[config.mk]
export PLATFORM = ihp-sg13g2
export DESIGN_NAME = decode_issue
export DESIGN_NICKNAME = d
export VERILOG_FILES = /design/src/rtl/decode_issue.sv
export SDC_FILE = /design/constraint.sdc
export NUM_CORES = 1
export LEC_CHECK = 0
export ABC_AREA = 0
export BUFFER_PORTS_ARGS = -buffer_cell sg13g2_buf_2
export CORE_MARGIN = 30
export CORE_UTILIZATION = 55
export DETAILED_ROUTE_END_ITERATION = 10
export PLACE_DENSITY = 0.83
export SLEW_MARGIN = 20
export SYNTH_ARGS = -nofsm -noshare
export SYNTH_HDL_FRONTEND = slang
export SYNTH_SLANG_ARGS = --single-unit
[constraint.sdc]
create_clock -name clk -period 2.8 [get_ports clk]
set_clock_uncertainty 0.2 [all_clocks]
set_input_delay 0.28 -clock clk [delete_from_list [all_inputs] [get_ports clk]]
set_output_delay 0.28 -clock clk [all_outputs]
set_load 0.05 [all_outputs]
[src/rtl/decode_issue.sv]
// Decode/issue stage: classifies one held instruction, tracks pending writes in a busy-bit scoreboard.
// Define DECODE_ISSUE_FPU_EN to enable the FPR scoreboard, fwb_* port and the FPU class.
`ifndef OP_SPECIAL
`define OP_SPECIAL 6'h00
`endif
`ifndef OP_COP1
`define OP_COP1 6'h11
`endif

module decode_issue #(
    parameter int XLEN    = 32,
    parameter int NREG    = 32,
    parameter int MAX_OUT = 4,
    localparam int RW     = $clog2(NREG),
    localparam int CW     = $clog2(MAX_OUT + 1)
) (
    input  logic            clk,
    input  logic            rst,
    input  logic            in_valid,
    output logic            in_ready,
    input  logic [31:0]     in_op,
    output logic            iss_valid,
    input  logic            iss_ready,
    output logic [2:0]      iss_unit,
    output logic [31:0]     iss_op,
    output logic [XLEN-1:0] iss_imm,
    output logic [RW-1:0]   iss_dst,
    output logic            iss_wr,
    output logic            iss_dst_fp,
    input  logic            gwb_valid,
    input  logic [RW-1:0]   gwb_addr,
    input  logic            fwb_valid,
    input  logic [RW-1:0]   fwb_addr,
    input  logic            br_done,
    output logic [NREG-1:0] busy_gpr,
    output logic [CW-1:0]   out_cnt,
    output logic            illegal,
    output logic            wb_err
);
    localparam logic [2:0] U_ALU = 3'd0, U_LSU = 3'd1, U_FPU = 3'd2;
    localparam logic [2:0] U_BR = 3'd3, U_UART = 3'd4;
    localparam logic [5:0] OP_J = 6'h02, OP_JAL = 6'h03, OP_BEQ = 6'h04;
    localparam logic [5:0] OP_BNE = 6'h05, OP_ADDI = 6'h08, OP_SLTI = 6'h0a;
    localparam logic [5:0] OP_SGTI = 6'h0b, OP_ORI = 6'h0d, OP_LUI = 6'h0f;
    localparam logic [5:0] OP_LW = 6'h23, OP_SW = 6'h2b, OP_LWC1 = 6'h31;
    localparam logic [5:0] OP_LWC2 = 6'h32, OP_SWC1 = 6'h39, OP_SWC2 = 6'h3a;

    logic            held;
    logic [31:0]     op_q;
    logic [NREG-1:0] busy_g;
    logic [CW-1:0]   cnt;
    logic            br_pend;

    logic [5:0]    opc;
    logic [RW-1:0] rs, rt, rd, sa, r31;
    logic          d_legal, d_wr, d_fp, g1e, g2e;
    logic [2:0]    d_unit;
    logic [RW-1:0] dst, g1, g2;

    logic            wr_eff, haz, f_haz, full, fire;
    logic [NREG-1:0] g_clr, g_eff, g_set;
    logic            g_dec, g_err, f_dec, f_err;

    assign opc = op_q[31:26];
    assign rs  = RW'(op_q[25:21]);
    assign rt  = RW'(op_q[20:16]);
    assign rd  = RW'(op_q[15:11]);
    assign sa  = RW'(op_q[10:6]);
    assign r31 = RW'(31);

`ifdef DECODE_ISSUE_FPU_EN
    logic            f1e, f2e;
    logic [RW-1:0]   f1, f2;
    logic [NREG-1:0] busy_f, f_clr, f_eff, f_set;
`endif

    always_comb begin
        d_legal = 1'b1;
        d_unit  = U_ALU;
        d_wr    = 1'b0;
        d_fp    = 1'b0;
        dst     = rt;
        g1e     = 1'b0;
        g1      = rs;
        g2e     = 1'b0;
        g2      = rt;
`ifdef DECODE_ISSUE_FPU_EN
        f1e     = 1'b0;
        f1      = rd;
        f2e     = 1'b0;
        f2      = rt;
`endif
        unique case (opc) inside
            `OP_SPECIAL: begin
                dst = rd;
                unique case (op_q[5:0]) inside
                    6'h00, 6'h02, 6'h03: begin
                        d_wr = 1'b1;
                        g2e  = 1'b1;
                    end
                    6'h04, 6'h06, 6'h07, [6'h20:6'h27], [6'h2a:6'h2c]: begin
                        d_wr = 1'b1;
                        g1e  = 1'b1;
                        g2e  = 1'b1;
                    end
                    6'h08: begin
                        d_unit = U_BR;
                        g1e    = 1'b1;
                    end
                    6'h09: begin
                        d_unit = U_BR;
                        g1e    = 1'b1;
                        d_wr   = 1'b1;
                        dst    = r31;
                    end
                    default: d_legal = 1'b0;
                endcase
            end
            OP_ADDI, OP_SLTI, OP_SGTI, OP_ORI: begin
                d_wr = 1'b1;
                g1e  = 1'b1;
            end
            OP_LUI: d_wr = 1'b1;
            OP_LW: begin
                d_unit = U_LSU;
                d_wr   = 1'b1;
                g1e    = 1'b1;
            end
            OP_SW: begin
                d_unit = U_LSU;
                g1e    = 1'b1;
                g2e    = 1'b1;
            end
            OP_J: d_unit = U_BR;
            OP_JAL: begin
                d_unit = U_BR;
                d_wr   = 1'b1;
                dst    = r31;
            end
            OP_BEQ, OP_BNE: begin
                d_unit = U_BR;
                g1e    = 1'b1;
                g2e    = 1'b1;
            end
            OP_LWC2: begin
                d_unit = U_UART;
                d_wr   = 1'b1;
                dst    = rs;
            end
            OP_SWC2: begin
                d_unit = U_UART;
                g2e    = 1'b1;
            end
`ifdef DECODE_ISSUE_FPU_EN
            OP_LWC1: begin
                d_unit = U_LSU;
                d_wr   = 1'b1;
                d_fp   = 1'b1;
                g1e    = 1'b1;
            end
            OP_SWC1: begin
                d_unit = U_LSU;
                g1e    = 1'b1;
                f2e    = 1'b1;
            end
            `OP_COP1: begin
                d_unit = U_FPU;
                if (op_q[25:21] == 5'h00) begin
                    d_wr = 1'b1;
                    f1e  = 1'b1;
                end else if (op_q[25:21] == 5'h02) begin
                    d_wr = 1'b1;
                    d_fp = 1'b1;
                    dst  = rd;
                end else if (op_q[25:21] == 5'h08 && op_q[20:17] == 4'h0) begin
                    d_unit = U_BR;
                    f1e    = 1'b1;
                    f1     = r31;
                end else if (op_q[25:21] inside {5'h10, 5'h11, 5'h14}) begin
                    d_wr = 1'b1;
                    d_fp = 1'b1;
                    dst  = sa;
                    f1e  = 1'b1;
                    unique case (op_q[5:0]) inside
                        [6'h00:6'h03]: f2e = 1'b1;
                        6'h06, 6'h20, 6'h21, 6'h24: f2e = 1'b0;
                        [6'h30:6'h3f]: begin
                            f2e = 1'b1;
                            dst = r31;
                        end
                        default: d_legal = 1'b0;
                    endcase
                end else begin
                    d_legal = 1'b0;
                end
            end
`endif
            default: d_legal = 1'b0;
        endcase
    end

    // GPR 0 is a sink: writes to it neither occupy a busy bit nor count as outstanding
    assign wr_eff = d_legal && d_wr && (d_fp || dst != '0);
    assign g_clr  = gwb_valid ? (NREG'(1) << gwb_addr) & busy_g : '0;
    assign g_eff  = busy_g & ~g_clr;
    assign g_set  = (fire && wr_eff && !d_fp) ? NREG'(1) << dst : '0;
    assign g_dec  = |g_clr;
    assign g_err  = gwb_valid && !busy_g[gwb_addr];

`ifdef DECODE_ISSUE_FPU_EN
    assign f_clr = fwb_valid ? (NREG'(1) << fwb_addr) & busy_f : '0;
    assign f_eff = busy_f & ~f_clr;
    assign f_set = (fire && wr_eff && d_fp) ? NREG'(1) << dst : '0;
    assign f_dec = |f_clr;
    assign f_err = fwb_valid && !busy_f[fwb_addr];
    assign f_haz = (f1e && f_eff[f1]) || (f2e && f_eff[f2]) ||
                   (wr_eff && d_fp && f_eff[dst]);
`else
    logic unused_fwb;
    assign unused_fwb = ^{fwb_valid, fwb_addr};
    assign f_dec = 1'b0;
    assign f_err = 1'b0;
    assign f_haz = 1'b0;
`endif

    // writebacks landing this cycle release their registers for the held op
    assign haz = (g1e && g_eff[g1]) || (g2e && g_eff[g2]) ||
                 (wr_eff && !d_fp && g_eff[dst]) || f_haz;
    assign full      = wr_eff && cnt == CW'(MAX_OUT);
    assign iss_valid = held && d_legal && !haz && !full;
    assign fire      = iss_valid && iss_ready;
    // no capture behind a branch until the pc has resolved it
    assign in_ready  = !br_pend && (!held || (fire && d_unit != U_BR));

    always_ff @(posedge clk or posedge rst) begin
        if (rst) begin
            held    <= 1'b0;
            op_q    <= '0;
            busy_g  <= '0;
            cnt     <= '0;
            br_pend <= 1'b0;
            wb_err  <= 1'b0;
            illegal <= 1'b0;
        end else begin
            illegal <= held && !d_legal;
            if (in_valid && in_ready) begin
                held <= 1'b1;
                op_q <= in_op;
            end else if (fire || (held && !d_legal)) begin
                held <= 1'b0;
            end
            busy_g <= g_eff | g_set;
            cnt    <= cnt + CW'(fire && wr_eff) - CW'(g_dec) - CW'(f_dec);
            if (fire && d_unit == U_BR)
                br_pend <= 1'b1;
            else if (br_done)
                br_pend <= 1'b0;
            if (g_err || f_err)
                wb_err <= 1'b1;
        end
    end

`ifdef DECODE_ISSUE_FPU_EN
    always_ff @(posedge clk or posedge rst) begin
        if (rst)
            busy_f <= '0;
        else
            busy_f <= f_eff | f_set;
    end
`endif

    assign iss_unit   = d_unit;
    assign iss_op     = op_q;
    assign iss_imm    = (opc == OP_ORI) ? {{(XLEN-16){1'b0}}, op_q[15:0]}
                                        : {{(XLEN-16){op_q[15]}}, op_q[15:0]};
    assign iss_dst    = dst;
    assign iss_wr     = wr_eff;
    assign iss_dst_fp = d_fp;
    assign busy_gpr   = busy_g;
    assign out_cnt    = cnt;
endmodule

==> flow_metrics.py, run 1 <==
metrics = {
    "run_status": {
        "status": "finished, violations left",
        "violations": "fanout limit, setup timing",
    },
    "routing": {
        "postRouteAntennaNets": 0,
        "wl_per_cell_um": 35.7,
        "drc": 0,
        "drtIter0Drc": 517,
        "firstDrtPassIters": 5,
        "route.metal4.wl_mm": 2.81,
        "wl_metal3_mm": 13.6,
        "vias_per_cell": 6.99,
        "wl_metal2_mm": 14.7,
        "dr_total_vias": 6108,
        "routed_wl_mm": 31.2,
    },
    "worst_setup_path": {
        "crit_arrival_ns": 2.42,
        "reg2reg_to": "iss_op[17]",
        "path_class": "reg -> out",
        "slowest_stage": "a221oi_1",
        "startpoint": "iss_op[31]",
        "endpoint_kind": "output pin",
        "cp-start-kind": "flop",
        "cp_max_fo": 5,
        "r2r_slack_ns": -0.06,
        "endpoint": "in_ready",
        "rr_worst_depth": 19,
        "crit_chain": "and3_2, a221oi_1, buf_1, o21ai_1, buf_2, buf_1, buf_1, a21o_1, a21oi_1, a221oi_1, nand3b_1, a221oi_1, nor4_2, or2_1, buf_4",
        "r2r-start": "iss_op[31]",
        "worst_ep_required_time_ns": 2.32,
        "max_stage_delay_ns": 0.27,
    },
    "power_and_ir_drop": {
        "power_leakage_nw": 424,
        "powerDensity_nw_per_um2": 538,
        "peakVddDrop_mv": 13.8,
    },
    "layout": {
        "diodes": 0,
        "final_util_pct": 71.8,
        "syn2layout_area_growth_pct": 28.6,
        "drive_above_1_share_pct": 26.0,
        "nNetsFinal": 916,
        "fill_cells": 738,
    },
    "timing": {
        "drv_fanout": 1,
        "setup_viol": 23,
        "fin_crit_ns": 2.90,
        "final_hold_viol_count": 0,
        "fmax_ghz": 0.344,
        "post-route-period-util_pct": 104,
        "rsz0062_at_grt": "yes",
        "maxSlewViolCount": 0,
        "slew_headroom_pct": 85.3,
        "setup_ws_ns": -0.105,
        "tightest_slew_ns": 0.369,
    },
    "place": {
        "io_buffers": 154,
        "place_hpwl_mm": 23.6,
        "place_congestion": 0.614,
        "pre_cts_ws_ns": -0.0646,
    },
    "synthesis": {
        "muxShareOfSynthArea_pct": 17.7,
        "synth_compound_area_share_pct": 16.5,
        "synth_cell_types": 40,
        "synth-xor-area-share_pct": 0.737,
        "ys_ff_latch": 71,
        "syn_inst": 622,
        "yosysWarnings": 1,
        "avgSynthCellArea_um2": 15.8,
        "seq_area_frac_synth_pct": 35.3,
        "synth_comb_area_leader": "simple AND/OR/NAND/NOR gates",
        "synth_area_um2": 9850,
        "syn-num-nets": 671,
        "synthSimpleGateAreaFrac_pct": 19.0,
    },
    "global_routing": {
        "grt_max_degree": 17,
        "grt_pass1_wl_mm": 44.2,
        "grt_usage_pct": 10.7,
        "antenna_found_initial": 0,
        "grt-ovfl-total": 0,
        "grt_pass1_vias": 5743,
    },
    "floorplanning": {
        "die_y_um": 194,
        "die_w_um": 194,
        "fp.dieArea_um2": 37600,
        "coreArea_um2": 17700,
        "io_pins": 162,
        "initial_core_util_pct": 55.8,
        "taps": 0,
        "fp-row-count": 35,
    },
    "clock_tree": {
        "clock_latency_ns": 0.34,
        "root_buffer": "buf_4",
        "htreeDepth": 4,
        "cts_tree": "done",
        "cts_sinks": 71,
        "clk_pin_slew_ns": 0.03,
        "numCtsBuffers": 17,
        "cts.path.max_buffers": 2,
    },
    "flow_run": {
        "drv_cap": 0,
    },
    "hold_path": {
        "hp-class": "in -> async",
    },
}
==> area by class of cell <==
class                           count  area, um2  area share, %
Inverter                           46        254           2.01
Clock inverter                      9       49.0          0.387
Timing Repair Buffer              308       3130           24.7
Tie cell                            1       7.26         0.0573
Multi-Input combinational cell    422       5350           42.2
Clock buffer                       17        392           3.09
Sequential cell                    71       3480           27.5
==> logic make-up after synthesis <==
kind of cell / after synthesis
AND/OR/NAND/NOR: 202
AO/OA/AOI/OAI: 151
buffers and inverters: 128
flip-flops: 71
multiplexers: 64
XOR/XNOR: 5
other: 1
==> what timing repair did <==
| action | in CTS | in global routing |
|---|---|---|
| endpoints found under the hold margin | 34 | 0 |
| cloned | 0 | 0 |
| gates resized for setup | 12 | 33 |
| setup endpoints to repair | 49 | 55 |
| setup buffers | 15 | 19 |
| pin swaps | 12 | 12 |
| hold buffers | 34 | 0 |
==> routing by layer <==
metal | global-route usage [%] | vias to the layer above | part of all wire (%)
Metal2 | 26.7 | 2859 | 47
Metal3 | 16.4 | 458 | 44
Metal4 | 1.00 | 12 | 9.0
Metal1 | - | 2779 | -
Metal5 | 0 | - | 0.34
==> worst min path at each step <==
stage                     slack [ns]   endpoint  startpoint  cells after the start
after floorplan                 0.06    illegal        held                      2
after global placement          0.08    illegal        held                      2
after detailed placement        0.07    illegal        held                      2
after CTS                      0.007  iss_op[9]         rst                      2
after global routing            0.02  iss_op[9]         rst                      2
final                           0.03  iss_op[9]         rst                      2
==> flip-flops by register name (all words and copies together) (netlist names) <==
signal and cells:
held 1, wb_err 1, busy_gpr 32, out_cnt 3, br_pend 1, iss_op 32
illegal 1
==> per-stage QoR <==
step	hold WS (ns)	instances	cell area (um2)	TNS [ns]	total power, W
finish	0.0296	874	12700	-0.784	0.00681
global route	0.0194	874	12700	-4.07	0.00708
CTS	0.00745	856	12300	0	0.00653
detailed placement	0.0724	781	11100	-1.28	0.00567
global placement	0.0757	781	11100	-0.00514	0.00558
floorplan	0.0612	622	9850	0	0.00476
==> worst max-delay path, delay by kind of cell (launching register included) <==
| kind | cells | cell delay, ns |
|---|---|---|
| buf+inv | 5 | 0.52 |
| simple gates | 4 | 0.49 |
| compound gates | 6 | 0.85 |
| flops | 1 | 0.22 |
==> synthesized netlist by cell type, drive strengths merged <==
master | instances | area (um2)
and4 | 4 | 58.1
nor4 | 5 | 87.1
a21o | 37 | 470
nand3 | 28 | 254
nor2 | 36 | 276
buf | 82 | 806
and3 | 8 | 102
a22oi | 29 | 315
xnor2 | 4 | 58.1
or2 | 6 | 54.4
inv | 46 | 252
or3 | 1 | 12.7
nand2 | 33 | 240
mux2 | 35 | 635
nand4 | 10 | 109
xor2 | 1 | 14.5
mux4 | 29 | 1100
dfrbpq | 71 | 3480
a21oi | 25 | 232
and2 | 27 | 245
a221oi | 12 | 174
nor3 | 11 | 107
nor2b | 22 | 207
or4 | 1 | 14.5
o21ai | 48 | 435
tielo | 1 | 7.26
nand2b | 8 | 78.0
nand3b | 2 | 25.4
==> placed cells by master (no fill, tap or decap), types with 3 or more instances in the layout <==
master / netlist / final
or2_1: 6 / 6
nor2b_1: 20 / 20
dlygate4sd3_1: 0 / 34
o21ai_1: 48 / 48
dfrbpq_1: 71 / 68
buf_2: 10 / 165
a22oi_1: 29 / 29
nand2b_1: 7 / 7
and3_2: 5 / 5
nor4_2: 3 / 4
nand4_1: 10 / 10
a221oi_1: 12 / 12
mux2_1: 35 / 35
a21oi_2: 1 / 3
buf_4: 4 / 5
buf_8: 3 / 25
dfrbpq_2: 0 / 3
buf_1: 62 / 93
a21o_1: 37 / 37
and4_1: 4 / 4
inv_1: 45 / 53
nor2_1: 32 / 30
and3_1: 3 / 3
nor3_1: 10 / 9
nor2_2: 4 / 6
xnor2_1: 4 / 4
nand2_1: 33 / 32
mux4_1: 29 / 29
buf_16: 3 / 3
nand3_1: 28 / 28
and2_1: 27 / 27
a21oi_1: 24 / 22
==> power by group <==
group	internal, W	switching (W)
clock network	0.000440	0.000309
logic	0.00151	0.00242
registers	0.00180	0.000331
Power figures use the tool's default switching activity.
==> inputs of run 2 (changes only) <==
--- a/config.mk
+++ b/config.mk
@@ -5,7 +5,7 @@
 export SDC_FILE = /design/constraint.sdc
 export NUM_CORES = 1
 export LEC_CHECK = 0
-export ABC_AREA = 0
+export ABC_AREA = 1
 export BUFFER_PORTS_ARGS = -buffer_cell sg13g2_buf_2
 export CORE_MARGIN = 30
 export CORE_UTILIZATION = 55
==> flow_metrics.py, run 2 <==
metrics = {
    "worst_setup_path": {
        "worst-path-stages": 21,
        "rr_worst_depth": 26,
        "crit_arrival_ns": 2.57,
        "crit_chain": "nand2_2, inv_1, nand3_1, buf_1, buf_1, buf_1, buf_1, buf_1, buf_1, buf_1, buf_1, buf_1, nand4_1, nor3_1, nor2b_1, nand2_1, nor2b_2, nand3_1, o21ai_1, and2_2, buf_8",
        "cp_max_fo": 4,
        "cp-start-kind": "flop",
        "r2r-start": "iss_op[26]",
        "crit_family": "simple AND/OR/NAND/NOR gates",
        "max_stage_delay_ns": 0.21,
        "reg2reg_to": "iss_op[25]",
        "worst_ep_required_time_ns": 2.32,
        "r2r_slack_ns": -0.25,
        "crit_buf_inv": 11,
        "endpoint_kind": "output pin",
        "cpMostUsedCell": "buf_1",
        "path_class": "reg -> out",
        "slowest_stage": "dfrbpq_2",
    },
    "routing": {
        "drtIter0Drc": 709,
        "wl_per_cell_um": 30.5,
        "drc": 0,
        "firstDrtPassIters": 5,
        "postRouteAntennaNets": 0,
        "routed_wl_mm": 35.1,
        "dr_total_vias": 7400,
        "vias_per_cell": 6.43,
    },
    "timing": {
        "fmax_ghz": 0.328,
        "fin_crit_ns": 3.05,
        "tightest_slew_ns": 0.297,
        "drv_fanout": 1,
        "rsz0062_at_grt": "yes",
        "slew_headroom_pct": 88.2,
        "setup_viol": 36,
        "setup_ws_ns": -0.246,
        "post-route-period-util_pct": 109,
        "final_hold_viol_count": 0,
        "maxSlewViolCount": 0,
        "tns_ns": -6.10,
        "hold_ws_ns": 0.0372,
    },
    "flow_run": {
        "drv_cap": 0,
    },
    "global_routing": {
        "antenna_found_initial": 0,
        "grt-ovfl-total": 0,
        "grt_pass1_wl_mm": 45.1,
        "grt_usage_pct": 10.7,
        "grt_max_degree": 17,
        "grt_pass1_vias": 6369,
    },
    "synthesis": {
        "synth.most_common_cell": "nand2_1",
        "synthTopCellsByCount": "nand2_1, nand3_1, inv_1, nor2_1, dfrbpq_1",
        "syn_inst": 847,
        "seq_area_frac_synth_pct": 35.1,
        "ys_top_cells_by_area": "dfrbpq_1, nand2_1, nand3_1",
        "synth_area_um2": 9920,
        "synth_cell_types": 32,
        "synth_largest_area_cell": "dfrbpq_1",
        "avgSynthCellArea_um2": 11.7,
        "synth_top_area_share_pct": 35.1,
        "ys.flop_type": "dfrbpq_1",
        "ys_ff_latch": 71,
        "yosysWarnings": 1,
        "syn-num-nets": 896,
    },
    "clock_tree": {
        "htreeDepth": 4,
        "numCtsBuffers": 17,
        "clk_pin_slew_ns": 0.04,
        "cts_sinks": 71,
        "cts.path.max_buffers": 2,
        "clock_latency_ns": 0.34,
        "cts_tree": "done",
        "root_buffer": "buf_4",
    },
    "hold_path": {
        "holdPathStages": 4,
        "hp-class": "in -> reg",
        "hp-start": "iss_ready",
        "whs_endpoint": "br_pend",
    },
    "run_status": {
        "status": "finished, violations left",
        "violations": "fanout limit, setup timing",
    },
    "layout": {
        "drive_above_1_share_pct": 26.0,
        "final_cells": 1151,
        "multi_input_area_um2": 5380,
        "final_cell_mix": "buf_2, nand2_1, buf_1",
        "diodes": 0,
        "nNetsFinal": 1193,
        "final_common_cell": "buf_2",
        "seq_area_um2": 3490,
        "final_util_pct": 77.6,
        "fill_cells": 746,
        "syn2layout_area_growth_pct": 38.6,
    },
    "floorplanning": {
        "fp-row-count": 35,
        "coreArea_um2": 17700,
        "taps": 0,
        "io_pins": 162,
        "die_w_um": 194,
        "die_y_um": 194,
        "fp.dieArea_um2": 37700,
        "initial_core_util_pct": 56.0,
    },
    "place": {
        "post-place-cells": 1030,
        "place_congestion": 0.591,
        "io_buffers": 154,
        "place_hpwl_mm": 23.4,
    },
    "power_and_ir_drop": {
        "peakVddDrop_mv": 13.9,
        "power_w": 0.00703,
        "powerDensity_nw_per_um2": 511,
        "power_leakage_nw": 367,
    },
}
[run 2: cell types whose count changed after synthesis, moves of 9 or more]
| cell | change |
|---|---|
| nand2_1 | +127 |
| nand3_1 | +88 |
| inv_1 | +56 |
| nor2_1 | +45 |
| a21oi_1 | +38 |
| a21o_1 | -35 |
| mux2_1 | -35 |
| mux4_1 | -29 |
| nor3_1 | +28 |
| and2_1 | -20 |
| a22oi_1 | -14 |
| a221oi_1 | -10 |
| nor2_2 | +9 |
[run 2: kinds of logic (layout without fill, tap and decap cells)]
| logic type | after synthesis | count (layout) | synth area share [%] |
|---|---|---|---|
| AND/OR/NAND/NOR | 464 | 464 | 38.9 |
| flip-flops | 71 | 71 | 35.1 |
| other | 1 | 1 | 0.0732 |
| XOR/XNOR | 5 | 5 | 0.732 |
| AO/OA/AOI/OAI | 130 | 130 | 12.3 |
| buffers and inverters | 176 | 480 | 12.9 |
[run 2: worst min-delay path, stage by stage]
cell and delay, ns:
buf_2 0.06, nand3_1 0.05, buf_1 0.09, o21ai_1 0.05
[run 2: worst max-delay path by stage]
stage                start          to  slack (ns)
6_report        iss_op[26]    in_ready       -0.25
3_3_place_gp   gwb_addr[3]  iss_op[22]        0.03
5_1_grt         iss_op[26]    in_ready       -0.45
2_1_floorplan   iss_op[28]  iss_op[21]        0.02
3_5_place_dp   gwb_addr[1]   iss_op[9]       -0.02
4_1_cts         iss_op[29]    in_ready       0.004
[run 2: area by class of cell]
class                   instances  area share [%]
multi-input cells             599            39.1
repair buffers                349            27.9
flip-flops and latches         71            25.4
inverters                     105            4.26
clock buffers                  17            2.85
clock inverters                 9           0.356
tie cells                       1          0.0528
[run 2: per-stage QoR]
stage / instance area, um2 / setup WS [ns]
2_1_floorplan: 9920 / 0.0199
3_3_place_gp: 11400 / 0.0288
3_5_place_dp: 11400 / -0.0218
4_1_cts: 12800 / 0.00431
5_1_grt: 13700 / -0.449
6_report: 13700 / -0.246
[run 2: metal layers]
layer   routed length, um  up-vias  share of wire, %  GRT usage [%]
Metal5                111        -              0.32              0
Metal4               4630       25                13          0.841
Metal3              14600      659                41           16.5
Metal2              15800     3327                45           26.8
Metal1                  -     3389                 -              -
[run 2: power breakdown]
part           internal [W]  total (W)  switching, W
sequential          0.00182    0.00211      0.000286
combinational       0.00138    0.00416       0.00279
clock              0.000440   0.000755      0.000315
total               0.00364    0.00703       0.00339
[run 2: timing repair]
item	4_1_cts	5_1_grt
pin swaps	15	29
gates resized for setup	17	100
endpoints found under the hold margin	33	0
endpoints found under the setup margin	9	63
hold buffers	33	0
setup buffers	37	27
==> inputs of run 3 (changes only) <==
--- a/config.mk
+++ b/config.mk
@@ -10,6 +10,7 @@
 export CORE_MARGIN = 30
 export CORE_UTILIZATION = 55
 export DETAILED_ROUTE_END_ITERATION = 10
+export GPL_TIMING_DRIVEN = 0
 export PLACE_DENSITY = 0.83
 export SLEW_MARGIN = 20
 export SYNTH_ARGS = -nofsm -noshare
==> flow_metrics.py, run 3 (same netlist as run 2, synthesis figures left out) <==
metrics = {
    "run_status": {
        "status": "finished, violations left",
        "violations": "fanout limit, setup timing",
    },
    "routing": {
        "dr_total_vias": 7917,
        "routed_wl_mm": 37.0,
        "vias_per_cell": 6.66,
        "firstDrtPassIters": 5,
        "drc": 0,
        "postRouteAntennaNets": 0,
        "drtIter0Drc": 914,
        "wl_per_cell_um": 31.1,
    },
    "layout": {
        "final_cells": 1189,
        "final_cell_mix": "buf_2, buf_1, nand2_1",
        "nNetsFinal": 1231,
        "syn2layout_area_growth_pct": 42.5,
        "diodes": 0,
        "final_common_cell": "buf_2",
        "finish.instance_area_um2": 14100,
        "drive_above_1_share_pct": 27.3,
    },
    "power_and_ir_drop": {
        "power_leakage_nw": 354,
        "power_w": 0.00731,
        "peakVddDrop_mv": 10.4,
        "powerDensity_nw_per_um2": 517,
    },
    "worst_setup_path": {
        "worst_ep_required_time_ns": 2.32,
        "cp-start-kind": "flop",
        "rr_worst_depth": 33,
        "crit_arrival_ns": 2.58,
        "endpoint_kind": "output pin",
        "cp_max_fo": 7,
        "path_class": "reg -> out",
    },
    "clock_tree": {
        "clock_latency_ns": 0.34,
        "htreeDepth": 4,
        "cts_tree": "done",
        "cts.path.max_buffers": 2,
        "clk_pin_slew_ns": 0.03,
        "numCtsBuffers": 17,
        "cts_sinks": 71,
        "root_buffer": "buf_4",
    },
    "timing": {
        "setup_viol": 36,
        "slew_headroom_pct": 88.0,
        "setup_ws_ns": -0.258,
        "rsz0062_at_grt": "yes",
        "final_hold_viol_count": 0,
        "fmax_ghz": 0.327,
        "tightest_slew_ns": 0.300,
        "post-route-period-util_pct": 109,
        "drv_fanout": 1,
        "maxSlewViolCount": 0,
        "fin_crit_ns": 3.06,
    },
    "global_routing": {
        "grt_usage_pct": 11.8,
        "grt_pass1_wl_mm": 49.0,
        "antenna_found_initial": 0,
        "grt-ovfl-total": 0,
        "grt_max_degree": 17,
        "grt_pass1_vias": 6758,
    },
    "floorplanning": {
        "fp.dieArea_um2": 37700,
        "die_w_um": 194,
        "fp-row-count": 35,
        "taps": 0,
        "initial_core_util_pct": 56.0,
        "coreArea_um2": 17700,
        "io_pins": 162,
        "die_y_um": 194,
    },
    "hold_path": {
        "hp-class": "in -> reg",
        "holdPathStages": 5,
    },
    "place": {
        "place_congestion": 0.587,
        "place_hpwl_mm": 25.1,
        "io_buffers": 151,
        "pre_cts_ws_ns": -0.750,
        "dpl_cell_area_um2": 11600,
        "post-place-cells": 1046,
    },
    "flow_run": {
        "drv_cap": 0,
    },
}
[run 3: where the power goes]
part | total [W] | internal [W] | switching (W)
clock network | 0.000752 | 0.000440 | 0.000312
logic | 0.00448 | 0.00150 | 0.00298
registers | 0.00207 | 0.00182 | 0.000247
[run 3: area by class of cell]
cell class	instances	area, um2
inverter	105	610
fill	700	3590
timing repair buffer	318	3350
clock buffer	17	392
clock inverter	9	49.0
buffer	69	802
tie	1	7.26
sequential	71	3490
multi-input combinational	599	5420
[run 3: repair_timing]
action | in CTS | in global routing
hold buffers | 33 | 0
resized for setup | 54 | 102
setup buffers | 71 | 24
gates cloned | 0 | 0
setup endpoints to repair | 61 | 72
hold endpoints to repair | 33 | 0
pin swaps | 19 | 32
[run 3: layer usage]
metal | global-route usage [%] | up-vias | routed length, um
Metal1 | - | 3475 | -
Metal2 | 29.8 | 3578 | 16000
Metal3 | 17.3 | 819 | 14700
Metal4 | 1.47 | 45 | 5970
Metal5 | 0.0567 | - | 268
[run 3: path summary, 6_finish.rpt]
kind | start | to | slack (ns)
min in group asynchronous | rst | busy_gpr[27] | 0.33
max in group asynchronous | rst | iss_op[13] | 1.34
min reg2reg | br_pend | br_pend | 0.09
max | iss_op[30] | in_ready | -0.26
max reg2reg | iss_op[26] | held | -0.19
min | gwb_valid | wb_err | 0.04
[run 3: metrics by stage]
step,utilization (%),hold WS [ns],setup TNS (ns)
after global placement,63.7,0.0749,-1.66
after detailed placement,65.7,0.0849,-26.54
after global routing,79.7,0.0215,-12.56
final,79.7,0.0436,-4.92
after CTS,75.1,0.0193,-0.0778
after floorplan,-,0.0668,0
[run 3: critical path: stages (launching register included)]
cell,delay (ns)
dfrbpq_2,0.21
nor2_2,0.11
nand3_1,0.14
nor2_2,0.15
nor2_2,0.12
nand2_2,0.05
nand3_1,0.13
buf_8,0.13
buf_8,0.07
nand3_1,0.03
nand2_1,0.07
nor2_2,0.08
nand2b_1,0.09
nand2_1,0.05
nand2_1,0.06
nand3_1,0.08
nand3_1,0.12
nand2_2,0.05
nand3_1,0.13
o21ai_1,0.13
and2_1,0.13
buf_8,0.09
